`src/rtl/step_sequencer.sv`:
```
// Multi-track step sequencer: per-track step patterns, programmable tempo, per-track square-wave tones.
// Optional STEP_SEQ_LOOP_EN adds a loop_len port that sets the last step index of the pattern.
module step_sequencer #(
  parameter int NUM_TRACKS = 4,
  parameter int NUM_STEPS  = 16,
  parameter int PERIOD_W   = 26,
  parameter int TONE_W     = 16,
  parameter int STEP_W     = $clog2(NUM_STEPS),
  parameter int TRK_W      = (NUM_TRACKS > 1) ? $clog2(NUM_TRACKS) : 1
) (
  input  logic                         CLOCK_50,
  input  logic                         reset,
  input  logic                         start,
  input  logic                         stop,
  input  logic                         pause,
  input  logic                         load_en,
  input  logic [TRK_W-1:0]             load_track,
  input  logic [NUM_STEPS-1:0]         load_pattern,
  input  logic [PERIOD_W-1:0]          step_period,
  input  logic [NUM_TRACKS*TONE_W-1:0] tone_half,
`ifdef STEP_SEQ_LOOP_EN
  input  logic [STEP_W-1:0]            loop_len,
`endif
  output logic [STEP_W-1:0]            current_step,
  output logic                         step_tick,
  output logic                         playing,
  output logic [NUM_TRACKS-1:0]        note_on,
  output logic [NUM_TRACKS-1:0]        spk_out,
  output logic                         spk_mix
);

  typedef enum logic [1:0] {IDLE, PLAY, PAUSE} state_t;

  state_t                              state, state_next;
  logic [PERIOD_W-1:0]                 period_cnt, period_cnt_next;
  logic [PERIOD_W-1:0]                 period_len, period_len_next, period_sample;
  logic [STEP_W-1:0]                   step_next;
  logic                                advance, restart, boundary, step_last, tick_next;
  logic [NUM_TRACKS-1:0][NUM_STEPS-1:0] pattern, row_next;
  logic [NUM_TRACKS-1:0]               note_next, spk_next;

  assign period_sample = (step_period == '0) ? PERIOD_W'(1) : step_period;
  assign boundary      = advance && (period_cnt == period_len - PERIOD_W'(1));
  assign tick_next     = restart || boundary;

`ifdef STEP_SEQ_LOOP_EN
  assign step_last = (current_step >= loop_len);
`else
  assign step_last = (current_step == STEP_W'(NUM_STEPS - 1));
`endif

  // The resume edge out of PAUSE counts like a PLAY edge, so every step spans P playing cycles.
  always_comb begin
    state_next = state;
    advance    = 1'b0;
    restart    = 1'b0;
    if (stop) begin
      state_next = IDLE;
    end else if (pause) begin
      if (state == PLAY) state_next = PAUSE;
    end else if (start && state == IDLE) begin
      state_next = PLAY;
      restart    = 1'b1;
    end else if (start && state == PAUSE) begin
      state_next = PLAY;
      advance    = 1'b1;
    end else if (state == PLAY) begin
      advance = 1'b1;
    end
  end

  always_comb begin
    step_next       = current_step;
    period_cnt_next = period_cnt;
    period_len_next = period_len;
    if (stop) begin
      step_next       = '0;
      period_cnt_next = '0;
    end else if (restart) begin
      step_next       = '0;
      period_cnt_next = '0;
      period_len_next = period_sample;
    end else if (boundary) begin
      step_next       = step_last ? '0 : current_step + STEP_W'(1);
      period_cnt_next = '0;
      period_len_next = period_sample;
    end else if (advance) begin
      period_cnt_next = period_cnt + PERIOD_W'(1);
    end
  end

  // note_on is built from next-state values so a load and a step change land on the same edge.
  genvar gi;
  generate
    for (gi = 0; gi < NUM_TRACKS; gi++) begin : g_track
      logic [TONE_W-1:0] half;
      logic [TONE_W-1:0] cnt, cnt_next;
      logic              spk, spk_nx;

      assign row_next[gi]  = (load_en && load_track == TRK_W'(gi)) ? load_pattern : pattern[gi];
      assign note_next[gi] = (state_next == PLAY) && row_next[gi][step_next];
      assign half          = tone_half[gi*TONE_W +: TONE_W];

      always_comb begin
        cnt_next = cnt;
        spk_nx   = spk;
        if (!note_on[gi] || !note_next[gi] || half == '0) begin
          cnt_next = '0;
          spk_nx   = 1'b0;
        end else if (cnt == half - TONE_W'(1)) begin
          cnt_next = '0;
          spk_nx   = ~spk;
        end else begin
          cnt_next = cnt + TONE_W'(1);
        end
      end

      always_ff @(posedge CLOCK_50 or posedge reset) begin
        if (reset) begin
          cnt <= '0;
          spk <= 1'b0;
        end else begin
          cnt <= cnt_next;
          spk <= spk_nx;
        end
      end

      assign spk_next[gi] = spk_nx;
      assign spk_out[gi]  = spk;
    end
  endgenerate

  always_ff @(posedge CLOCK_50 or posedge reset) begin
    if (reset) begin
      state        <= IDLE;
      period_cnt   <= '0;
      period_len   <= '0;
      current_step <= '0;
      step_tick    <= 1'b0;
      playing      <= 1'b0;
      note_on      <= '0;
      spk_mix      <= 1'b0;
      pattern      <= '0;
    end else begin
      state        <= state_next;
      period_cnt   <= period_cnt_next;
      period_len   <= period_len_next;
      current_step <= step_next;
      step_tick    <= tick_next;
      playing      <= (state_next == PLAY);
      note_on      <= note_next;
      spk_mix      <= |spk_next;
      pattern      <= row_next;
    end
  end

endmodule

```
`config.mk`:
```
export PLATFORM = ihp-sg13g2
export DESIGN_NAME = step_sequencer
export DESIGN_NICKNAME = d
export VERILOG_FILES = /design/src/rtl/step_sequencer.sv
export SDC_FILE = /design/constraint.sdc
export NUM_CORES = 1
export LEC_CHECK = 0
export BUFFER_PORTS_ARGS = -buffer_cell sg13g2_buf_2
export CORE_ASPECT_RATIO = 1.1
export CORE_MARGIN = 35
export CORE_UTILIZATION = 40
export DETAILED_ROUTE_END_ITERATION = 8
export GPL_TIMING_DRIVEN = 0
export SLEW_MARGIN = 20
export SYNTH_ARGS = -nofsm -noshare
export SYNTH_HDL_FRONTEND = slang
export SYNTH_SLANG_ARGS = --single-unit
```
`constraint.sdc`:
```
create_clock -name CLOCK_50 -period 11.6 [get_ports CLOCK_50]
set_input_delay 1.16 -clock CLOCK_50 [delete_from_list [all_inputs] [get_ports CLOCK_50]]
set_output_delay 1.16 -clock CLOCK_50 [all_outputs]
set_load 0.05 [all_outputs]
```
==> impl_metrics.py, run 1 <==
metrics = {
    "status": {
        "violations": "max-fanout violations",
        "outcome": "finished with violations",
    },
    "pwr": {
        "leakagePower_nw": 1940,
        "p_clk_share_pct": 34.4,
        "seq_power_share_pct": 55.6,
        "power_density_nw_per_um2": 71.8,
        "net-switching-power_uw": 323,
        "switching_share_pct": 17.8,
        "p_int_mw": 1.49,
        "peakVddDrop_mv": 1.17,
        "p_comb_share_pct": 10.0,
    },
    "grt": {
        "grt_use_metal2_pct": 15.6,
        "metal4_usage_pct": 0,
        "top_usage_layer": "Metal2",
        "antenna_found_initial": 0,
        "grt_pass1_wl_um": 70200,
        "grt_max_degree": 17,
        "grt_pass1_vias": 10300,
        "track_usage_pct": 6.37,
        "overflow": 0,
        "use_metal3_pct": 10.3,
    },
    "clock_network": {
        "clk_latency_ns": 0.38,
        "clock_tree.root_cell": "buf_8",
        "tritoncts": "built",
        "numCtsBuffers": 49,
        "h-tree-depth": 5,
        "clkTransAtPathRegs_ns": 0.03,
        "cts_sinks": 197,
        "post_cts_resized": 0,
        "cts_setup_buffers": 0,
        "cts.path.max_buffers": 3,
        "postCtsHoldBufs": 0,
    },
    "worst_setup_path": {
        "worstSetupStartpointType": "input pin",
        "cp_max_fo": 8,
        "timing.critical_path.slowest_cell_delay_ns": 0.36,
        "worstPathRequired_ns": 11.83,
        "cp-end-kind": "flop",
        "criticalPathCategory": "input pin to flop",
        "crit_top_cell": "buf_1",
        "crit_path_cell_trace": "buf_1, or2_1, a21oi_1, nand3b_1, nor2_1, nand4_1, nor4_2, buf_8, xnor2_1, mux2_1, a221oi_1, nand3_1, buf_4, buf_1, buf_2, buf_1, nor4_1",
        "ff2ff_path_depth": 19,
        "critPathSlowestCell": "xnor2_1",
        "cp.arrival_ns": 4.19,
    },
    "min_path": {
        "whs_path_depth": 1,
        "hold_path.class": "flop to flop",
    },
    "synth": {
        "ys_seq_area_share_pct": 43.6,
        "synth.distinct_cells": 35,
        "synth_nets": 1460,
        "yosysWarnings": 1,
        "syn_avg_cell_area_sq_um": 16.5,
        "ys_ff_latch": 197,
        "synth_area_sq_um": 22200,
        "synthFlopType": "dfrbpq_1",
        "syn-instance-count": 1346,
    },
    "final_layout": {
        "layout-drive-gt1-share_pct": 13.6,
        "fin_nets": 1699,
        "area_growth_pct": 14.1,
        "finalInstanceArea_sq_um": 25300,
        "multi_input_area_sq_um": 11200,
        "seqCellArea_sq_um": 9650,
        "fillerInstances": 3183,
        "insertedDiodeCount": 0,
    },
    "placed_design": {
        "portBuffers": 120,
        "dp_worst_setup_slack_ns": 7.26,
        "gp_congestion": 0.521,
        "placed_area_sq_um": 23700,
        "hpwl_um": 37100,
    },
    "die": {
        "die_x_um": 294,
        "chipHeight_um": 317,
        "fp.coreArea_sq_um": 54200,
        "die_area_sq_um": 93300,
        "pin_count": 129,
        "rows": 64,
        "tapcell.inserted": 0,
        "initial_core_util_pct": 40.9,
    },
    "sta": {
        "fin_skew_ns": 0.0231,
        "hold_violations": 0,
        "min_period_over_period_pct": 34.2,
        "slew_violations": 0,
        "drv_fanout": 1,
        "rsz0062_at_grt": "no",
        "tns_ns": 0,
        "finalSetupViolations": 0,
        "period_needed_ns": 3.97,
        "slew_headroom_pct": 78.2,
        "finalWorstSetupSlack_ns": 7.63,
        "worst_pin_slew_ns": 0.546,
        "fin_hold_ws_ns": 0.321,
        "clock.fmax_mhz": 252,
    },
    "flow_run": {
        "cap_violations": 0,
    },
    "drt": {
        "routedWlPerCell_um": 29.1,
        "via_per_inst": 6.26,
        "drc": 0,
        "final_antenna_net_count": 0,
        "via_count": 9945,
        "drtIter0Drc": 431,
        "drtPass1Iterations": 5,
        "routed_wirelength_um": 46200,
    },
}
## critical path, delay by kind of cell
kind / cells / cell delay [ns]
AO/OA/AOI/OAI: 2 / 0.38
XOR/XNOR: 1 / 0.36
buffers and inverters: 6 / 0.77
multiplexers: 1 / 0.27
AND/OR/NAND/NOR: 7 / 1.24
## sequential cells by signal, indices dropped and copies added, names as in the netlist
| name | cells |
|---|---|
| period_len | 26 |
| current_step | 4 |
| playing | 1 |
| g_track.cnt | 64 |
| note_on | 4 |
| state | 2 |
| period_cnt | 26 |
| pattern | 64 |
| spk_mix | 1 |
| g_track.spk | 4 |
| step_tick | 1 |
## final timing paths
check	startpoint	end	slack, ns
worst min-delay path	pattern[48]$_DFF_PP0_	pattern[48]$_DFF_PP0_	0.32
max in group asynchronous	reset	g_track[2].cnt[1]$_DFF_PP0_	9.50
worst max-delay path	stop	g_track[3].cnt[14]$_DFF_PP0_	7.63
worst min register to register	pattern[48]$_DFF_PP0_	pattern[48]$_DFF_PP0_	0.32
worst max register to register	period_len[3]$_DFFE_PP0P_	g_track[3].cnt[14]$_DFF_PP0_	7.96
min in group asynchronous	reset	period_len[3]$_DFFE_PP0P_	1.38
## layer usage
layer / vias to the layer above / wire, um
Metal3: 176 / 20500
Metal1: 5241 / -
Metal4: 2 / 960
Metal2: 4526 / 24800
Metal5: - / 25
## per-stage QoR
stage	utilization, %	cells	total power [mW]
after detailed placement	43.8	1534	1.20
after global placement	42.9	1466	1.20
final	46.6	1588	1.81
after global routing	46.6	1588	1.87
after floorplan	-	1346	1.15
after CTS	46.6	1588	1.82
## area by class of cell
cell class	count	area share (%)
Inverter	65	1.40
Timing Repair Buffer	188	6.26
Clock inverter	5	0.108
Buffer	107	3.96
Clock buffer	49	5.95
Sequential cell	197	38.2
Multi-Input combinational cell	977	44.1
## cell usage in the layout (no fill, tap or decap), types with 29 or more instances in the layout
master	n
a21oi_1	52
and2_1	29
buf_1	145
buf_2	133
buf_8	38
dfrbpq_1	197
inv_1	70
mux2_1	114
nand2_1	64
nand3_1	51
nor2_1	134
nor3_1	51
nor4_1	48
o21ai_1	39
xnor2_1	100
xor2_1	71
## cell usage after synthesis (12+ instances only)
cell type	number	area [sq um]
a22oi_1	22	239
or2_1	19	172
and2_1	29	263
a21oi_1	52	472
nor2_1	134	973
inv_1	65	354
xnor2_1	100	1450
nor4_1	48	523
o21ai_1	39	354
nand2_1	64	464
and3_1	13	165
or4_1	16	232
mux2_1	114	2070
nand2b_1	17	154
buf_2	13	118
nor3_1	51	463
nand4_1	27	294
nor2b_1	28	254
a221oi_1	12	174
a21o_1	17	216
xor2_1	71	1030
nand3_1	51	463
dfrbpq_1	197	9650
buf_1	77	559
nand3b_1	19	241
## power by group through the flow
stage,sequential (mW),combinational (mW),clock [mW]
4_1_cts,1.01,0.182,0.631
3_5_place_dp,1.02,0.180,0
5_1_grt,1.01,0.199,0.660
3_3_place_gp,1.03,0.171,0
2_1_floorplan,1.02,0.125,0
6_report,1.01,0.181,0.624
## logic make-up (layout without fill, tap and decap cells)
family,Yosys count,in the layout,share of synthesized area [%]
and+or+nand+nor,549,549,23.1
DFF,197,197,43.6
buffers and inverters,172,414,6.11
xor gates and xnor gates,171,171,11.2
AOI/OAI and AO/OA,142,142,6.56
muxes,115,115,9.43
No activity file was read; power rests on OpenSTA's default activity.
==> inputs of run 2 (changes only) <==
Clock period 11.6 ns to 3.4 ns, I/O delays scaled along.
==> run 2 against run 1 <==
The flow still finishes with violations (max-fanout violations). Core utilization rose by 0.34 points. Largest cell class unchanged. Critical endpoint is now g_track[3].cnt[12]$_DFF_PP0_. Clock skew fell by 0.013 ns. Power rose to 3.4 times the previous value. Critical path depth rose by 5. Cell area rose by 0.74%. Via count rose by 0.48%. Sequential power rose to 3.4 times the previous value. Routed wire length fell by 0.33%. Register-to-register slack got worse by 7.8 ns. Final cell count rose by 0.76%.
==> impl_metrics.py, run 2 (synthesis results as in run 1) <==
metrics = {
    "status": {
        "outcome": "finished with violations",
        "violations": "max-fanout violations",
    },
    "placed_design": {
        "gp_congestion": 0.524,
        "place_inst": 1534,
        "placed_area_sq_um": 23700,
        "dp_worst_setup_slack_ns": -0.280,
        "hpwl_um": 37000,
        "portBuffers": 120,
    },
    "sta": {
        "period_needed_ns": 3.22,
        "fin_hold_ws_ns": 0.134,
        "hold_violations": 0,
        "finalWorstSetupSlack_ns": 0.180,
        "rsz0062_at_grt": "no",
        "slew_violations": 0,
        "fin_skew_ns": 0.0102,
        "slew_headroom_pct": 79.4,
        "finalSetupViolations": 0,
        "tns_ns": 0,
        "drv_fanout": 1,
        "min_period_over_period_pct": 94.7,
        "worst_pin_slew_ns": 0.516,
        "clock.fmax_mhz": 311,
    },
    "worst_setup_path": {
        "critical_path_buf_inv_count": 11,
        "rrSetupSlack_ns": 0.18,
        "worstPathRequired_ns": 3.62,
        "timing.critical_path.slowest_cell_delay_ns": 0.22,
        "worstSetupStartpointType": "flop",
        "reg2reg_from": "period_len[4]$_DFFE_PP0P_",
        "cp.depth": 22,
        "cp_top_family": "buffers and inverters",
        "crit_path_cell_trace": "buf_2, or4_1, buf_4, buf_4, nor4_2, xnor2_1, a21o_1, nand4_1, buf_1, nor4_2, buf_8, buf_8, buf_4, nand2b_1, a221oi_1, a221oi_1, nand3_1, buf_4, buf_2, buf_2, buf_4, nor4_1",
        "critPathSlowestCell": "or4_1",
        "ff2ff_path_depth": 22,
        "rr_endpoint": "g_track[3].cnt[12]$_DFF_PP0_",
        "cp.arrival_ns": 3.44,
        "criticalPathCategory": "flop to flop",
        "crit_top_cell": "buf_4",
        "cp_max_fo": 8,
        "cp-end-kind": "flop",
    },
    "die": {
        "die_area_sq_um": 93300,
        "pin_count": 129,
        "fp.coreArea_sq_um": 54200,
        "chipHeight_um": 317,
        "initial_core_util_pct": 40.9,
        "tapcell.inserted": 0,
        "die_x_um": 294,
        "rows": 64,
    },
    "clock_network": {
        "postCtsHoldBufs": 0,
        "tritoncts": "built",
        "cts_sinks": 197,
        "h-tree-depth": 5,
        "clkTransAtPathRegs_ns": 0.03,
        "clk_latency_ns": 0.37,
        "cts.path.max_buffers": 3,
        "numCtsBuffers": 49,
        "clock_tree.root_cell": "buf_8",
    },
    "final_layout": {
        "fillerInstances": 3188,
        "area_growth_pct": 14.9,
        "fin_cells": 1600,
        "final_common_cell": "dfrbpq_1",
        "layout_common_cells": "197 x dfrbpq_1, 144 x buf_1, 142 x buf_2, 134 x nor2_1, 114 x mux2_1",
        "final_util_pct": 46.9,
        "insertedDiodeCount": 0,
        "largest_registers": "g_track.cnt (64), pattern (64)",
        "layout-drive-gt1-share_pct": 14.8,
        "finalInstanceArea_sq_um": 25500,
        "fin_nets": 1711,
    },
    "min_path": {
        "hp-start": "step_period[7]",
        "whs_endpoint": "period_len[7]$_DFFE_PP0P_",
        "hold_path.class": "input pin to flop",
        "whs_path_depth": 3,
    },
    "drt": {
        "routedWlPerCell_um": 28.8,
        "drtIter0Drc": 424,
        "drtPass1Iterations": 5,
        "via_count": 9993,
        "final_antenna_net_count": 0,
        "via_per_inst": 6.25,
        "routed_wirelength_um": 46100,
        "drc": 0,
    },
    "pwr": {
        "power.total_mw": 6.19,
        "leakagePower_nw": 1940,
        "peakVddDrop_mv": 2.38,
        "power_density_nw_per_um2": 243,
    },
    "grt": {
        "antenna_found_initial": 0,
        "grt_pass1_vias": 10200,
        "grt_pass1_wl_um": 70100,
        "grt_max_degree": 17,
        "track_usage_pct": 6.34,
        "overflow": 0,
    },
    "flow_run": {
        "cap_violations": 0,
    },
}
-- run 2: repair_timing --
item                                    in CTS  in global routing
setup buffers                                6                  6
pin swaps                                    5                 12
endpoints found under the setup margin      36                 35
resized for setup                            7                 14
gates cloned                                 0                  0
-- run 2: how the worst max path moves through the flow --
stage                               from                            to  slack [ns]
6_report       period_len[4]$_DFFE_PP0P_  g_track[3].cnt[12]$_DFF_PP0_        0.18
5_1_grt        period_len[3]$_DFFE_PP0P_  g_track[3].cnt[11]$_DFF_PP0_        0.02
4_1_cts        period_len[3]$_DFFE_PP0P_  g_track[3].cnt[14]$_DFF_PP0_        0.02
3_5_place_dp   period_len[3]$_DFFE_PP0P_  g_track[3].cnt[14]$_DFF_PP0_       -0.28
3_3_place_gp                        stop  g_track[3].cnt[14]$_DFF_PP0_        0.11
2_1_floorplan  period_len[8]$_DFFE_PP0P_  g_track[3].cnt[14]$_DFF_PP0_        0.77
-- run 2: where the power goes --
| part | internal, mW | total [mW] | switching (mW) |
|---|---|---|---|
| combinational | 0.298 | 0.626 | 0.328 |
| sequential | 3.38 | 3.44 | 0.0595 |
| clock | 1.40 | 2.12 | 0.722 |
| total | 5.08 | 6.19 | 1.11 |
-- run 2: cell type report --
class                           count  area, sq um  area share (%)
Clock buffer                       49         1500            5.91
Timing Repair Buffer              200         1710            6.74
Buffer                            107         1000            3.93
Inverter                           65          356            1.40
Sequential cell                   197         9650            37.9
Clock inverter                      5         27.2           0.107
Multi-Input combinational cell    977        11200            44.0
-- run 2: worst min-delay path, stage by stage --
cell	delay [ns]
buf_2	0.06
nand2_1	0.03
o21ai_1	0.04
-- run 2: layer usage --
layer / vias to the layer above / global-route usage, % / routed length (um)
Metal1: 5268 / - / -
Metal2: 4567 / 15.8 / 25000
Metal3: 158 / 10.0 / 20200
Metal4: 0 / 0.0581 / 890
Metal5: - / 0 / 0
==> inputs of run 3 (changes only) <==
Settings changed: CORE_ASPECT_RATIO 1.1 to 0.5, REMOVE_ABC_BUFFERS from default to 1.
==> run 3 against run 2 <==
The run still ends with max-fanout violations unresolved. Cell area about the same. Clock power increased by 38%. Largest power group unchanged. Sequential power increased by 1%. Via count up 0.58%. Fmax decreased by 0.72%. Sequential share of layout area barely moved. Global-route usage shrank 0.14 points. Critical endpoint is now spk_mix$_DFF_PP0_. Power rose by 13%. Sequential cell count is the same. Routed wire length is 0.18% higher.
==> impl_metrics.py, run 3 (synthesis results as in run 1) <==
metrics = {
    "status": {
        "outcome": "finished with violations",
        "violations": "max-fanout violations",
    },
    "clock_network": {
        "cts_sinks": 197,
        "clkTransAtPathRegs_ns": 0.02,
        "clock_tree.root_cell": "buf_16",
        "tritoncts": "built",
        "clk_latency_ns": 0.29,
        "h-tree-depth": 5,
        "postCtsHoldBufs": 0,
        "numCtsBuffers": 49,
        "cts.path.max_buffers": 3,
    },
    "min_path": {
        "hold_path.class": "input pin to flop",
        "whs_path_depth": 2,
        "hp-start": "stop",
        "whs_endpoint": "state[0]$_DFF_PP0_",
    },
    "die": {
        "die_area_sq_um": 95200,
        "die_x_um": 403,
        "fp.coreArea_sq_um": 54100,
        "initial_core_util_pct": 41.0,
        "pin_count": 129,
        "tapcell.inserted": 0,
        "chipHeight_um": 236,
        "rows": 43,
    },
    "worst_setup_path": {
        "cp-end-kind": "flop",
        "rrSetupSlack_ns": 0.16,
        "criticalPathCategory": "flop to flop",
        "ff2ff_path_depth": 17,
        "worstPathRequired_ns": 3.57,
        "cp.arrival_ns": 3.42,
        "cp_max_fo": 8,
        "reg2reg_from": "period_len[9]$_DFFE_PP0P_",
        "rr_endpoint": "spk_mix$_DFF_PP0_",
        "worstSetupStartpointType": "flop",
    },
    "drt": {
        "route.metal3.wl_um": 16500,
        "drc": 0,
        "routed-wl-metal4_um": 1870,
        "routed_wirelength_um": 46200,
        "routedWlPerCell_um": 30.2,
        "drtIter0Drc": 534,
        "routedLengthmetal2_um": 27800,
        "drtPass1Iterations": 4,
        "final_antenna_net_count": 0,
        "via_count": 10100,
        "via_per_inst": 6.56,
    },
    "sta": {
        "finalSetupViolations": 0,
        "min_period_over_period_pct": 95.4,
        "drv_fanout": 1,
        "worst_pin_slew_ns": 0.548,
        "clock.fmax_mhz": 308,
        "fin_skew_ns": 0.00919,
        "finalWorstSetupSlack_ns": 0.157,
        "slew_headroom_pct": 78.2,
        "hold_violations": 0,
        "slew_violations": 0,
        "period_needed_ns": 3.24,
    },
    "final_layout": {
        "final_util_pct": 47.1,
        "fillerInstances": 3087,
        "seqCellArea_sq_um": 9650,
        "layout-drive-gt1-share_pct": 13.6,
        "fin_nets": 1642,
        "final_common_cell": "dfrbpq_1",
        "largest_registers": "g_track.cnt (64), pattern (64)",
        "multi_input_area_sq_um": 11200,
        "insertedDiodeCount": 0,
        "fin_cells": 1531,
        "layout_common_cells": "197 x dfrbpq_1, 134 x nor2_1, 134 x buf_2, 114 x mux2_1",
        "area_growth_pct": 14.9,
    },
    "pwr": {
        "leakagePower_nw": 1950,
        "peakVddDrop_mv": 3.36,
        "power_density_nw_per_um2": 274,
        "power.total_mw": 6.97,
    },
    "grt": {
        "antenna_found_initial": 0,
        "track_usage_pct": 6.20,
        "grt_pass1_wl_um": 70400,
        "grt_max_degree": 17,
        "grt_pass1_vias": 10200,
        "overflow": 0,
    },
    "placed_design": {
        "hpwl_um": 36300,
        "dp_worst_setup_slack_ns": -0.564,
        "place_inst": 1454,
        "portBuffers": 128,
        "gp_congestion": 0.466,
    },
    "flow_run": {
        "cap_violations": 0,
    },
}
[run 3: cell types whose count changed in the layout (fill, tap and decap cells not counted), sizes merged]
cell  before  now
buf      356  287
[run 3: how the worst max path moves through the flow]
stage	start	endpoint	cells after the start
2_1_floorplan	reset	current_step[0]$_DFF_PP0_	1
3_3_place_gp	reset	g_track[2].cnt[7]$_DFF_PP0_	2
3_5_place_dp	period_len[8]$_DFFE_PP0P_	g_track[1].cnt[1]$_DFF_PP0_	18
4_1_cts	period_len[3]$_DFFE_PP0P_	g_track[3].cnt[9]$_DFF_PP0_	16
5_1_grt	period_len[1]$_DFFE_PP0P_	g_track[1].cnt[7]$_DFF_PP0_	19
6_report	period_len[9]$_DFFE_PP0P_	spk_mix$_DFF_PP0_	17
[run 3: stage by stage]
step | instance area [sq um] | setup TNS, ns | hold WS (ns)
4_1_cts | 25300 | 0 | 0.187
3_3_place_gp | 22300 | -474.35 | 0.306
6_report | 25400 | 0 | 0.215
3_5_place_dp | 22900 | -17.43 | 0.312
2_1_floorplan | 21200 | -115.25 | 0.292
5_1_grt | 25400 | -0.380 | 0.187
[run 3: critical path: stages, from the launching register on]
cell	delay (ns)
dfrbpq_1	0.22
or4_1	0.30
or4_1	0.28
nor3_2	0.13
xnor2_1	0.13
nand4_1	0.19
nor4_2	0.22
buf_2	0.14
buf_1	0.08
buf_1	0.20
mux2_1	0.21
nor4_1	0.23
a221oi_1	0.09
nand3_1	0.10
buf_1	0.13
buf_1	0.19
nor3_1	0.09
or4_1	0.20
[run 3: area by class of cell]
cell class              count  share of cell area (%)
multi-input cells         977                    44.0
flip-flops and latches    197                    37.9
clock buffers              49                    8.73
repair buffers            238                    7.86
inverters                  65                    1.39
clock inverters             5                   0.107
[run 3: repair_timing]
item,4_1_cts,5_1_grt
setup buffers,5,18
endpoints found under the setup margin,76,74
pin swaps,3,8
gates resized for setup,9,7
[run 3: where the power goes]
group / internal, mW / switching [mW]
Clock: 2.09 / 0.831
Sequential: 3.39 / 0.0915
Combinational: 0.273 / 0.293
Total: 5.75 / 1.22
[run 3: per-layer routing]
metal | part of all wire [%] | up-vias | GRT usage [%]
Metal1 | - | 5131 | -
Metal2 | 60 | 4602 | 17.4
Metal3 | 36 | 313 | 8.19
Metal4 | 4.0 | 5 | 0.258
Metal5 | 0.058 | - | 0
